--- src/rtl/jtbubl_mcubus_if.sv ---
// jtbubl_mcubus_if: MCU port, shared RAM and host interrupt signals of the MCU bridge
interface jtbubl_mcubus_if #(
    parameter int AW = 12,
    parameter int RW = 10
);
    logic          cen;
    logic [AW-1:0] mcu_addr;
    logic          mcu_strobe;
    logic          mcu_wr_n;
    logic [7:0]    mcu_dout;
    logic [7:0]    ram_q;
    logic [RW-1:0] ram_addr;
    logic          ram_we;
    logic [7:0]    ram_din;
    logic          ram_sel;
    logic [7:0]    mcu_rdata;
    logic [7:0]    int_vector;
    logic          irq_trig;
    logic          mcu_irq;
    logic          host_int_src;
    logic          host_ack;
    logic          host_int_n;

    modport master(
        output cen, mcu_addr, mcu_strobe, mcu_wr_n, mcu_dout, ram_q, irq_trig, host_int_src, host_ack,
        input  ram_addr, ram_we, ram_din, ram_sel, mcu_rdata, int_vector, mcu_irq, host_int_n
    );

    modport slave(
        input  cen, mcu_addr, mcu_strobe, mcu_wr_n, mcu_dout, ram_q, irq_trig, host_int_src, host_ack,
        output ram_addr, ram_we, ram_din, ram_sel, mcu_rdata, int_vector, mcu_irq, host_int_n
    );
endinterface

--- src/rtl/jtbubl_mcubus.sv ---
// jtbubl_mcubus: strobe-driven bridge from MCU ports to shared RAM, vector latch, MCU IRQ and host INT
module jtbubl_mcubus #(
    parameter int                AW       = 12,
    parameter int                RW       = 10,
    parameter logic [AW-RW-1:0]  WIN      = 2'b11,
    parameter logic [RW-1:0]     VEC_ADDR = '0,
    parameter logic [7:0]        VEC_RST  = 8'h2E,
    parameter int                IRQLEN   = 16,
    parameter int                INTTO    = 0
) (
    input logic           clk,
    input logic           rst,
    jtbubl_mcubus_if.slave bus
);
    localparam int CW = IRQLEN > 1 ? $clog2(IRQLEN) : 1;
    localparam int TW = INTTO > 1 ? $clog2(INTTO) : 1;
    localparam logic [CW-1:0] CNT_END = CW'(IRQLEN - 1);
    localparam logic [TW-1:0] TO_END  = TW'(INTTO > 0 ? INTTO - 1 : 0);

    logic          armed;
    logic          strobe_l;
    logic          trig_l;
    logic          src_l;
    logic [CW-1:0] cnt;
    logic [TW-1:0] tcnt;
    logic          stb_edge;
    logic          trig_edge;
    logic          src_edge;
    logic          in_win;

    // armed masks the first cen after reset so stale tracker values never fire
    assign stb_edge  = bus.cen & armed & bus.mcu_strobe & ~strobe_l;
    assign trig_edge = bus.cen & armed & ~bus.irq_trig & trig_l;
    assign src_edge  = bus.cen & armed & bus.host_int_src & ~src_l;
    assign in_win    = bus.mcu_addr[AW-1:RW] == WIN;
    assign bus.mcu_rdata = bus.ram_sel ? bus.ram_q : 8'hFF;

    always_ff @(posedge clk) begin
        if (rst) begin
            armed    <= 1'b0;
            strobe_l <= 1'b1;
            trig_l   <= 1'b1;
            src_l    <= 1'b0;
        end else if (bus.cen) begin
            armed    <= 1'b1;
            strobe_l <= bus.mcu_strobe;
            trig_l   <= bus.irq_trig;
            src_l    <= bus.host_int_src;
        end
    end

    always_ff @(posedge clk) begin
        if (rst) begin
            bus.ram_we     <= 1'b0;
            bus.ram_sel    <= 1'b0;
            bus.ram_din    <= 8'h00;
            bus.ram_addr   <= '0;
            bus.int_vector <= VEC_RST;
        end else if (stb_edge) begin
            bus.ram_sel <= in_win;
            bus.ram_we  <= in_win & ~bus.mcu_wr_n;
            if (in_win) begin
                bus.ram_addr <= bus.mcu_addr[RW-1:0];
                bus.ram_din  <= bus.mcu_dout;
                if (!bus.mcu_wr_n && bus.mcu_addr[RW-1:0] == VEC_ADDR)
                    bus.int_vector <= bus.mcu_dout;
            end
        end else if (bus.cen) begin
            bus.ram_we <= 1'b0;
        end
    end

    // a new request restarts the count, stretching rather than doubling the pulse
    always_ff @(posedge clk) begin
        if (rst) begin
            bus.mcu_irq <= 1'b0;
            cnt         <= '0;
        end else if (trig_edge) begin
            bus.mcu_irq <= 1'b1;
            cnt         <= '0;
        end else if (bus.cen && bus.mcu_irq) begin
            if (cnt == CNT_END)
                bus.mcu_irq <= 1'b0;
            else
                cnt <= cnt + 1'b1;
        end
    end

    // ack is checked before cen so it clears immediately and swallows a coincident edge
    always_ff @(posedge clk) begin
        if (rst) begin
            bus.host_int_n <= 1'b1;
            tcnt           <= '0;
        end else if (bus.host_ack) begin
            bus.host_int_n <= 1'b1;
            tcnt           <= '0;
        end else if (src_edge) begin
            bus.host_int_n <= 1'b0;
            tcnt           <= '0;
        end else if (INTTO > 0 && bus.cen && !bus.host_int_n) begin
            if (tcnt == TO_END)
                bus.host_int_n <= 1'b1;
            else
                tcnt <= tcnt + 1'b1;
        end
    end
endmodule

--- src/flat_wrapper.sv ---
// flat-port wrapper written by rule: the top's interface ports become plain ports
module jtbubl_mcubus_flat 
#(
    parameter int                AW       = 12,
    parameter int                RW       = 10,
    parameter logic [AW-RW-1:0]  WIN      = 2'b11,
    parameter logic [RW-1:0]     VEC_ADDR = '0,
    parameter logic [7:0]        VEC_RST  = 8'h2E,
    parameter int                IRQLEN   = 16,
    parameter int                INTTO    = 0
)
  (clk, rst, bus_cen, bus_mcu_addr, bus_mcu_strobe, bus_mcu_wr_n, bus_mcu_dout, bus_ram_q, bus_irq_trig, bus_host_int_src, bus_host_ack, bus_ram_addr, bus_ram_we, bus_ram_din, bus_ram_sel, bus_mcu_rdata, bus_int_vector, bus_mcu_irq, bus_host_int_n);
  jtbubl_mcubus_if #(.AW(AW), .RW(RW)) bus_i ();
  input logic clk;
  input logic rst;
  input wire logic [$bits(bus_i.cen)-1:0] bus_cen;
  input wire logic [$bits(bus_i.mcu_addr)-1:0] bus_mcu_addr;
  input wire logic [$bits(bus_i.mcu_strobe)-1:0] bus_mcu_strobe;
  input wire logic [$bits(bus_i.mcu_wr_n)-1:0] bus_mcu_wr_n;
  input wire logic [$bits(bus_i.mcu_dout)-1:0] bus_mcu_dout;
  input wire logic [$bits(bus_i.ram_q)-1:0] bus_ram_q;
  input wire logic [$bits(bus_i.irq_trig)-1:0] bus_irq_trig;
  input wire logic [$bits(bus_i.host_int_src)-1:0] bus_host_int_src;
  input wire logic [$bits(bus_i.host_ack)-1:0] bus_host_ack;
  output wire logic [$bits(bus_i.ram_addr)-1:0] bus_ram_addr;
  output wire logic [$bits(bus_i.ram_we)-1:0] bus_ram_we;
  output wire logic [$bits(bus_i.ram_din)-1:0] bus_ram_din;
  output wire logic [$bits(bus_i.ram_sel)-1:0] bus_ram_sel;
  output wire logic [$bits(bus_i.mcu_rdata)-1:0] bus_mcu_rdata;
  output wire logic [$bits(bus_i.int_vector)-1:0] bus_int_vector;
  output wire logic [$bits(bus_i.mcu_irq)-1:0] bus_mcu_irq;
  output wire logic [$bits(bus_i.host_int_n)-1:0] bus_host_int_n;
  assign bus_i.cen = bus_cen;
  assign bus_i.mcu_addr = bus_mcu_addr;
  assign bus_i.mcu_strobe = bus_mcu_strobe;
  assign bus_i.mcu_wr_n = bus_mcu_wr_n;
  assign bus_i.mcu_dout = bus_mcu_dout;
  assign bus_i.ram_q = bus_ram_q;
  assign bus_i.irq_trig = bus_irq_trig;
  assign bus_i.host_int_src = bus_host_int_src;
  assign bus_i.host_ack = bus_host_ack;
  assign bus_ram_addr = bus_i.ram_addr;
  assign bus_ram_we = bus_i.ram_we;
  assign bus_ram_din = bus_i.ram_din;
  assign bus_ram_sel = bus_i.ram_sel;
  assign bus_mcu_rdata = bus_i.mcu_rdata;
  assign bus_int_vector = bus_i.int_vector;
  assign bus_mcu_irq = bus_i.mcu_irq;
  assign bus_host_int_n = bus_i.host_int_n;
  jtbubl_mcubus #(.AW(AW), .RW(RW), .WIN(WIN), .VEC_ADDR(VEC_ADDR), .VEC_RST(VEC_RST), .IRQLEN(IRQLEN), .INTTO(INTTO)) u_core (.clk(clk), .rst(rst), .bus(bus_i));
endmodule
--- config.mk ---
export PLATFORM = asap7
export DESIGN_NAME = jtbubl_mcubus_flat
export DESIGN_NICKNAME = d
export VERILOG_FILES = /design/src/rtl/jtbubl_mcubus_if.sv /design/src/rtl/jtbubl_mcubus.sv /design/src/flat_wrapper.sv
export SDC_FILE = /design/constraint.sdc
export NUM_CORES = 1
export LEC_CHECK = 0
export BUFFER_PORTS_ARGS = -buffer_cell BUFx2_ASAP7_75t_R
export CORE_MARGIN = 0.75
export CORE_UTILIZATION = 50
export CORNER = BC
export CTS_CLUSTER_DIAMETER = 30
export DETAILED_ROUTE_END_ITERATION = 10
export HOLD_SLACK_MARGIN = 5.0
export PLACE_DENSITY_LB_ADDON = 0.3
export SYNTH_ARGS = -nofsm -noshare
export SYNTH_HDL_FRONTEND = slang
export SYNTH_SLANG_ARGS = --single-unit
export TNS_END_PERCENT = 100
--- constraint.sdc ---
# times in ps, capacitances in fF
create_clock -name clk -period 180 [get_ports clk]
set_input_delay 27 -clock clk [delete_from_list [all_inputs] [get_ports clk]]
set_output_delay 27 -clock clk [all_outputs]
set_load 2 [all_outputs]
=== Yosys cells after proc, flatten, opt, wreduce, memory -nomap -nowiden ===
Index checks and enable logic that the tools add are counted.
Widths: inputs -> output; s select.

* Logic and storage cells: 47
* Input bits: 36
* Output and inout bits: 38
* Bits in registers: 38

* Add/sub/neg operators: 1
* Equal/unequal tests: 2
* Bitwise logic cells: 13
* Muxes and demuxes: 6
* Reductions and logical operators: 13

{| class="wikitable"
|+ Operator list
! kind !! count
|-
| $logic_not 10->1 || 1
|-
| $and 1x1->1 || 8
|-
| $mux 8 || 1
|-
| $reduce_and 2->1 || 3
|-
| $reduce_bool 2->1 || 3
|-
| $mux 1 || 5
|-
| $not 1->1 || 5
|-
| $add 4x1->4 const B || 1
|-
| $eq 4x4->1 const B || 1
|-
| $reduce_or 2->1 || 2
|-
| $reduce_and 3->1 || 1
|-
| $eq 2x2->1 const B || 1
|-
| $logic_and 1x1->1 || 2
|-
| $logic_not 1->1 || 1
|}

=== Depth between registers and ports, before layout ===
Gate-level depths: netlist of the first run.

* Depth in word-level cells: 5
* Mapped depth: 7
* Gate-level depth less buffers: 4

=== Worst setup path before layout of the first run ===
Ideal clock, no wire load.

* Path type: register to register
* Start point: register u_core.strobe_l
* End point: register u_core.bus.ram_din[0] (netlist name)
* Setup slack: 15.6 ps
* Stages on the path, launching flop included: 7
* Period minus slack after synthesis: 164.4 ps
* Data arrival time: 149.2 ps
* Cell sequence: DFFHQNx1 INVx1 OR5x1 BUFx6f BUFx6f NAND2x1 OA211x2

* Longest elaborated chain between the ends: 3

{| class="wikitable"
|+ RTL lines
! what !! line !! RTL
|-
| from (decl) || jtbubl_mcubus.sv:21 || <nowiki>logic strobe_l;</nowiki>
|-
| from (signal assigned) || jtbubl_mcubus.sv:46 || <nowiki>strobe_l <= bus.mcu_strobe;</nowiki>
|-
| $not 1->1 || jtbubl_mcubus.sv:32 || <nowiki>assign stb_edge = bus.cen & armed & bus.mcu_strobe & ~strobe_l;</nowiki>
|-
| $and 1x1->1 || jtbubl_mcubus.sv:32 ||
|-
| $reduce_and 2->1 (no source line) || -- ||
|}

No other way between the ends.
A chain may end at the register's enable or synchronous reset.

=== Worst setup path in the final report of the first run ===
* Start point: register u_core.strobe_l
* End point: register u_core.bus.ram_addr[3] (netlist name)

* Longest elaborated chain between the ends: 3

{| class="wikitable"
|+ RTL lines
! what !! line
|-
| $not 1->1 || jtbubl_mcubus.sv:32
|-
| $and 1x1->1 || jtbubl_mcubus.sv:32
|-
| $reduce_and 2->1 (no source line) || --
|}

No other way between the ends.

==> results of run 1 <==
## critical path, stage by stage (launching register included)
cell and delay (ps):
DFFHQNx1 43, INVx1 7, OR5x1 34, BUFx6f 19
BUFx6f 21, NAND2x1 10, OA211x2 20
## cells by family (layout without fill, tap and decap cells)
family | after synthesis | count (layout) | share of synthesized area
buf+inv | 53 | 144 | 0.123
simple gates | 71 | 71 | 0.269
compound gates | 38 | 38 | 0.169
flops | 38 | 38 | 0.439
## cell usage after synthesis, types with 2 or more instances
cell       n  area [um^2]
NAND2x1   30         2.62
AND2x2     2        0.175
NOR2x1     3        0.262
OAI21x1    7        0.816
INVx1     39         1.71
DFFHQNx1  38         11.1
OA211x2   21         2.45
BUFx6f     4        0.583
OA21x2     6        0.612
AO21x1     3        0.262
OR5x1      9         1.05
OR4x1      5        0.510
AND3x1     2        0.175
OR2x2     13         1.14
BUFx2      7        0.510
OR3x1      4        0.350
AND4x1     2        0.204
## metal layers
layer	vias up	wire length (um)
M7	-	0
M5	0	31
M1	832	-
M4	50	48
M2	998	190
M6	0	0
M3	123	223
## layout make-up
type                    count  area (um^2)  area share
clock buffers               7        0.831      0.0247
clock inverters             1       0.0729     0.00217
inverters                  40         1.81      0.0537
multi-input cells         109         11.0       0.328
flip-flops and latches     38         11.1       0.329
well taps                  52         1.52      0.0451
repair buffers             96         7.29       0.217
## stage by stage
stage               hold WS (ps)  utilization
CTS                         5.50        0.657
global placement            45.2        0.637
global route                5.11        0.677
detailed placement          45.4        0.637
finish                      7.22        0.677
floorplan                   34.7            -
## how the worst max path moves through the flow
stage | start | to | slack (ps)
after global routing | u_core.bus.ram_sel | bus_mcu_rdata[6] | 10
after CTS | u_core.strobe_l | u_core.bus.ram_addr[3] | 15
after detailed placement | bus_mcu_addr[3] | u_core.bus.int_vector[5] | 3
after floorplan | u_core.strobe_l | u_core.bus.ram_din[0] | 16
after global placement | bus_mcu_addr[3] | u_core.bus.int_vector[2] | 4
final | u_core.strobe_l | u_core.bus.ram_addr[3] | 15
## power breakdown
group          internal (mW)  switching (mW)
logic                 0.0305          0.0269
clock network          0.116           0.109
registers              0.320         0.00291
total                  0.467           0.139
## state kept, by name (all words and copies together), names as in the netlist
name / cells
u_core.bus.ram_addr: 10
u_core.bus.mcu_irq: 1
u_core.bus.int_vector: 8
u_core.bus.ram_din: 8
u_core.cnt: 4
u_core.bus.ram_we: 1
u_core.armed: 1
u_core.trig_l: 1
u_core.strobe_l: 1
u_core.bus.host_int_n: 1
u_core.src_l: 1
u_core.bus.ram_sel: 1
## placed cells by master (no fill, tap or decap), drive strengths merged
| cell | netlist | layout |
|---|---|---|
| OA21 | 6 | 6 |
| AND2 | 2 | 2 |
| AOI21 | 1 | 1 |
| NOR2 | 3 | 3 |
| BUF | 13 | 103 |
| NOR3 | 1 | 1 |
| DFFHQN | 38 | 38 |
| AND3 | 2 | 2 |
| OR3 | 4 | 4 |
| AO21 | 3 | 3 |
| AND4 | 2 | 2 |
| OR5 | 9 | 9 |
| OR2 | 13 | 13 |
| NAND2 | 30 | 30 |
| OA211 | 21 | 21 |
| INV | 40 | 41 |
| OAI21 | 7 | 7 |
| OR4 | 5 | 5 |
==> results.yml, run 1 <==
logic_synthesis:
  netlist_area_um2: 25.2
  synth_cell_types: 22
  synth_flop_cell: "DFFHQNx1"
  async_flop_share: 0
  syn_inst: 200
  yosysWarnings: 1
  ys_ff_latch: 38
  syn_area_per_cell_um2: 0.126
  synth-seq-area-share: 0.439
  synth_nets: 236
die:
  fp-row-count: 26
  die_w_um: 8.60
  ios: 74
  die_area_um2: 74.0
  coreArea_um2: 49.7
  die_height_um: 8.60
  start_util: 0.508
grt:
  use_m2: 0.187
  gr-max-usage-layer: "M2"
  grt_util_all_layers: 0.0830
  gr-total-overflow: 0
  grt_pass1_vias: 1909
  use_m4: 0.0406
  use_m3: 0.143
  grt_max_degree: 20
  grt_pass1_wl_um: 804
setup_path:
  critPathLaunchType: "register"
  critPathArrivalTime_ps: 196
  cp_max_fo: 19
  reg2reg_slack_ps: 15
  critPathRequiredTime_ps: 212
  end_kind: "register"
  reg2reg_from: "u_core.strobe_l"
  reg2reg_to: "u_core.bus.ram_addr[3]"
  reg2reg_depth: 6
  crit_type: "reg2reg"
run_status:
  status: "finished, final reports clean"
sta:
  period_share: 0.915
  rsz0062_at_grt: "false"
  final_hold_viol_count: 0
  setup_viol: 0
  finalWorstPathRequiredPeriod_ps: 165
  final_max_slew_viol_count: 0
  worst_pin_slew_ps: 69.1
  maxSlewHeadroom: 0.784
  fin_ws_ps: 15.4
  clock_skew_ps: 2.76
  timing.fmax_mhz: 6070
  fin_tns_setup_ps: 0
placement:
  hpwl_um: 372
  place_area_um2: 31.6
  routabilityCongestion: 0.516
  dp_worst_setup_slack_ps: 2.89
  dp.cells: 320
  io_buffers: 73
layout:
  design_area_um2: 33.6
  syn_to_final_growth_pct: 33.4
  layout.cells.non_filler: 343
  fillCellCount: 276
  diodes: 0
  final_nets: 326
  drive_above_1_share: 0.509
pwr:
  max-vdd-ir-drop_v: 0.00523
  total_power_mw: 0.606
  power_density_mw_per_mm2: 18000
  p_leak_nw: 22.2
clock_tree:
  cts_sinks: 38
  cts_tree: "built"
  cts_hold_buf: 1
  cts.repair.resized: 0
  clk_latency_ps: 38
  clk_pin_slew_ps: 27
  cts_buffer_depth: 2
  cts_setup_buffers: 0
  root_buffer: "BUFx2"
  cts.htree.levels: 2
  cts_made_buffers: 5
detailed_routing:
  drc: 0
  via_per_inst: 5.84
  vias: 2003
  ant_nets: 0
  wl_per_cell_um: 1.44
  drt_iter0_markers: 48
  dr.pass1.iters: 4
  finalWirelength_um: 494
run:
  cap_violations: 0
hold_path:
  hold_end: "u_core.bus.ram_addr[0]"
  min_path_cells: 2
  min_path_type: "in2reg"
  min_from: "bus_mcu_addr[0]"
Note: power is estimated with default switching activity, not from simulation.
==> run 2, diff against run 1 <==
--- a/config.mk
+++ b/config.mk
@@ -5,11 +5,12 @@
 export SDC_FILE = /design/constraint.sdc
 export NUM_CORES = 1
 export LEC_CHECK = 0
+export ABC_AREA = 1
 export BUFFER_PORTS_ARGS = -buffer_cell BUFx2_ASAP7_75t_R
 export CORE_MARGIN = 0.75
 export CORE_UTILIZATION = 50
 export CORNER = BC
-export CTS_CLUSTER_DIAMETER = 30
+export CTS_CLUSTER_DIAMETER = 50
 export DETAILED_ROUTE_END_ITERATION = 10
 export HOLD_SLACK_MARGIN = 5.0
 export PLACE_DENSITY_LB_ADDON = 0.3
==> run 2 against run 1 <==
Against the previous run: cell area increased by 5.1%; clock power down 12%; synthesized cell count unchanged; via count fell by 2.9%; global-route usage fell by 0.14 points; clock skew grew 0.36 ps; combinational power is 19% higher; register-to-register slack improved by 5 ps; maximum frequency increased by 3.2%; flip-flop and latch count did not move; first-iteration DRC count is 63% lower; worst hold slack gained 1.6 ps.
==> results.yml, run 2 <==
layout:
  layout.cells.non_filler: 352
  biggestRegsByFlops: "u_core.bus.ram_addr: 10 flops, u_core.bus.int_vector: 8 flops, u_core.bus.ram_din: 8 flops"
  diodes: 0
  layout_common_cells: "BUFx2, DFFHQNx1, INVx1"
  final_nets: 335
  drive_above_1_share: 0.510
  fillCellCount: 265
  syn_to_final_growth_pct: 35.3
  largest_reg_flops: 10
  largest-register: "u_core.bus.ram_addr"
  mostFrequentLayoutCell: "BUFx2"
pwr:
  seq_power_share: 0.550
  combPwrFrac: 0.116
  total_power_mw: 0.589
  internal_power_mw: 0.450
  clkPwrFrac: 0.334
  switchingPower_mw: 0.139
  power_density_mw_per_mm2: 16700
  switching_share: 0.237
  p_leak_nw: 22.9
  max-vdd-ir-drop_v: 0.00450
logic_synthesis:
  synth_area_leader_cell: "DFFHQNx1"
  synth-seq-area-share: 0.424
  synth_nets: 236
  synth_common_cells: "DFFHQNx1, INVx1, AOI21x1"
  async_flop_share: 0
  ys_ff_latch: 38
  yosysMostFrequentCell: "DFFHQNx1"
  syn_area_per_cell_um2: 0.131
  yosysWarnings: 1
  netlist_area_um2: 26.1
  syn_inst: 200
  yosysTopAreaCellShare: 0.424
  synth_flop_cell: "DFFHQNx1"
  synth_cell_types: 22
  yosys-top-cells-area: "DFFHQNx1, AOI21x1, OA21x2"
die:
  die_height_um: 8.73
  ios: 74
  die_area_um2: 76.2
  die_w_um: 8.73
  fp-row-count: 26
  coreArea_um2: 50.4
  start_util: 0.518
placement:
  routabilityCongestion: 0.520
  dp_worst_setup_slack_ps: 21.3
  hpwl_um: 372
  io_buffers: 73
  dp.cells: 323
clock_tree:
  clk_latency_ps: 38
  cts_made_buffers: 5
  cts_hold_buf: 20
  cts_sinks: 38
  cts.htree.levels: 2
  cts_buffer_depth: 2
  cts.repair.resized: 0
  clk_pin_slew_ps: 25
  root_buffer: "BUFx2"
  cts_tree: "built"
  cts_setup_buffers: 0
run_status:
  status: "finished, final reports clean"
setup_path:
  reg2reg_to: "u_core.bus.ram_din[6]"
  reg2reg_slack_ps: 20
  critPathArrivalTime_ps: 190
  critPathRequiredTime_ps: 211
  reg2reg_depth: 7
  reg2reg_from: "u_core.armed"
  critPathLaunchType: "register"
  end_kind: "register"
  crit_type: "reg2reg"
  cp_max_fo: 18
hold_path:
  min_path_cells: 2
  hold_end: "u_core.armed"
  min_from: "bus_cen"
  min_path_type: "in2reg"
detailed_routing:
  finalWirelength_um: 456
  wl_per_cell_um: 1.30
  topRoutingLayerUsed: "M5"
  dr_wl_m3_um: 214
  dr.pass1.iters: 2
  ant_nets: 0
  drc: 0
  vias: 1945
  route.m4.wl_um: 44
  drt_iter0_markers: 18
  via_per_inst: 5.53
  wl_m2_um: 171
sta:
  timing.fmax_mhz: 6270
  setup_viol: 0
  final_hold_viol_count: 0
  fin_tns_setup_ps: 0
  worst_pin_slew_ps: 57.6
  clock_skew_ps: 3.12
  final_max_slew_viol_count: 0
  period_share: 0.886
  finalWorstPathRequiredPeriod_ps: 160
  maxSlewHeadroom: 0.820
  rsz0062_at_grt: "false"
  fin_ws_ps: 20.5
grt:
  grt_util_all_layers: 0.0816
  grt_pass1_wl_um: 816
  gr-total-overflow: 0
  grt_pass1_vias: 2031
  grt_max_degree: 19
run:
  cap_violations: 0
run 2: cell count changes after synthesis, sizes merged, moves of 5 or more:
| cell | before | now |
|---|---|---|
| AOI21 | 1 | 31 |
| INV | 40 | 35 |
| NAND2 | 30 | 16 |
| NOR2 | 3 | 15 |
| OA21 | 6 | 21 |
| OA211 | 21 | 0 |
| OAI21 | 7 | 12 |
| OR5 | 9 | 1 |
run 2: worst max path at each step:
stage                             from                       end  slack [ps]  depth (start not counted)
floorplan                 u_core.armed  u_core.bus.int_vector[0]          19                          7
global placement          u_core.armed    u_core.bus.ram_addr[5]          25                          7
detailed placement        u_core.armed     u_core.bus.ram_din[6]          21                          7
CTS                 u_core.bus.ram_sel          bus_mcu_rdata[7]          21                          2
global route        u_core.bus.ram_sel               bus_ram_sel          15                          2
finish                    u_core.armed     u_core.bus.ram_din[6]          20                          7
run 2: routing by layer:
| layer | GRT usage | vias to the layer above |
|---|---|---|
| M1 | - | 829 |
| M2 | 0.167 | 969 |
| M3 | 0.161 | 109 |
| M4 | 0.0354 | 38 |
| M5 | 0.0355 | 0 |
| M6 | 0 | 0 |
| M7 | 0 | - |
run 2: critical path, stage by stage (launching register included):
cell and delay, ps:
DFFHQNx1 44, INVx2 12, NAND2x2 10, NOR2x2 14
NAND2x2 16, BUFx6f 22, AOI21x1 11, OA21x2 17
run 2: final cells by class:
class	instances	area (um^2)	share of cell area
timing repair buffer	101	7.64	0.216
tap	52	1.52	0.0429
clock buffer	8	0.787	0.0223
multi-input combinational	118	12.8	0.361
inverter	35	1.56	0.0441
sequential	38	11.1	0.314
run 2: kinds of logic (layout without fill, tap and decap cells):
kind of cell / after synthesis / in the layout / share of synthesized area
compound gates: 67 / 67 / 0.286
xor+xnor: 1 / 1 / 0.00614
buf+inv: 44 / 144 / 0.0876
flops: 38 / 38 / 0.424
simple gates: 50 / 50 / 0.196
run 2: stage by stage:
step | hold WS [ps] | area (um^2) | util
after detailed placement | 35.7 | 33.0 | 0.655
after CTS | 5.03 | 35.3 | 0.700
after floorplan | 29.0 | 26.1 | -
after global placement | 35.5 | 33.0 | 0.655
final | 8.83 | 35.3 | 0.701
after global routing | 7.58 | 35.3 | 0.701
run 2: power by group through the flow:
| stage | clock [mW] | combinational (mW) | sequential, mW |
|---|---|---|---|
| after floorplan | 0 | 0.0331 | 0.337 |
| after global placement | 0 | 0.0582 | 0.337 |
| after detailed placement | 0 | 0.0585 | 0.337 |
| after CTS | 0.200 | 0.0679 | 0.324 |
| after global routing | 0.209 | 0.0718 | 0.324 |
| final | 0.197 | 0.0683 | 0.324 |
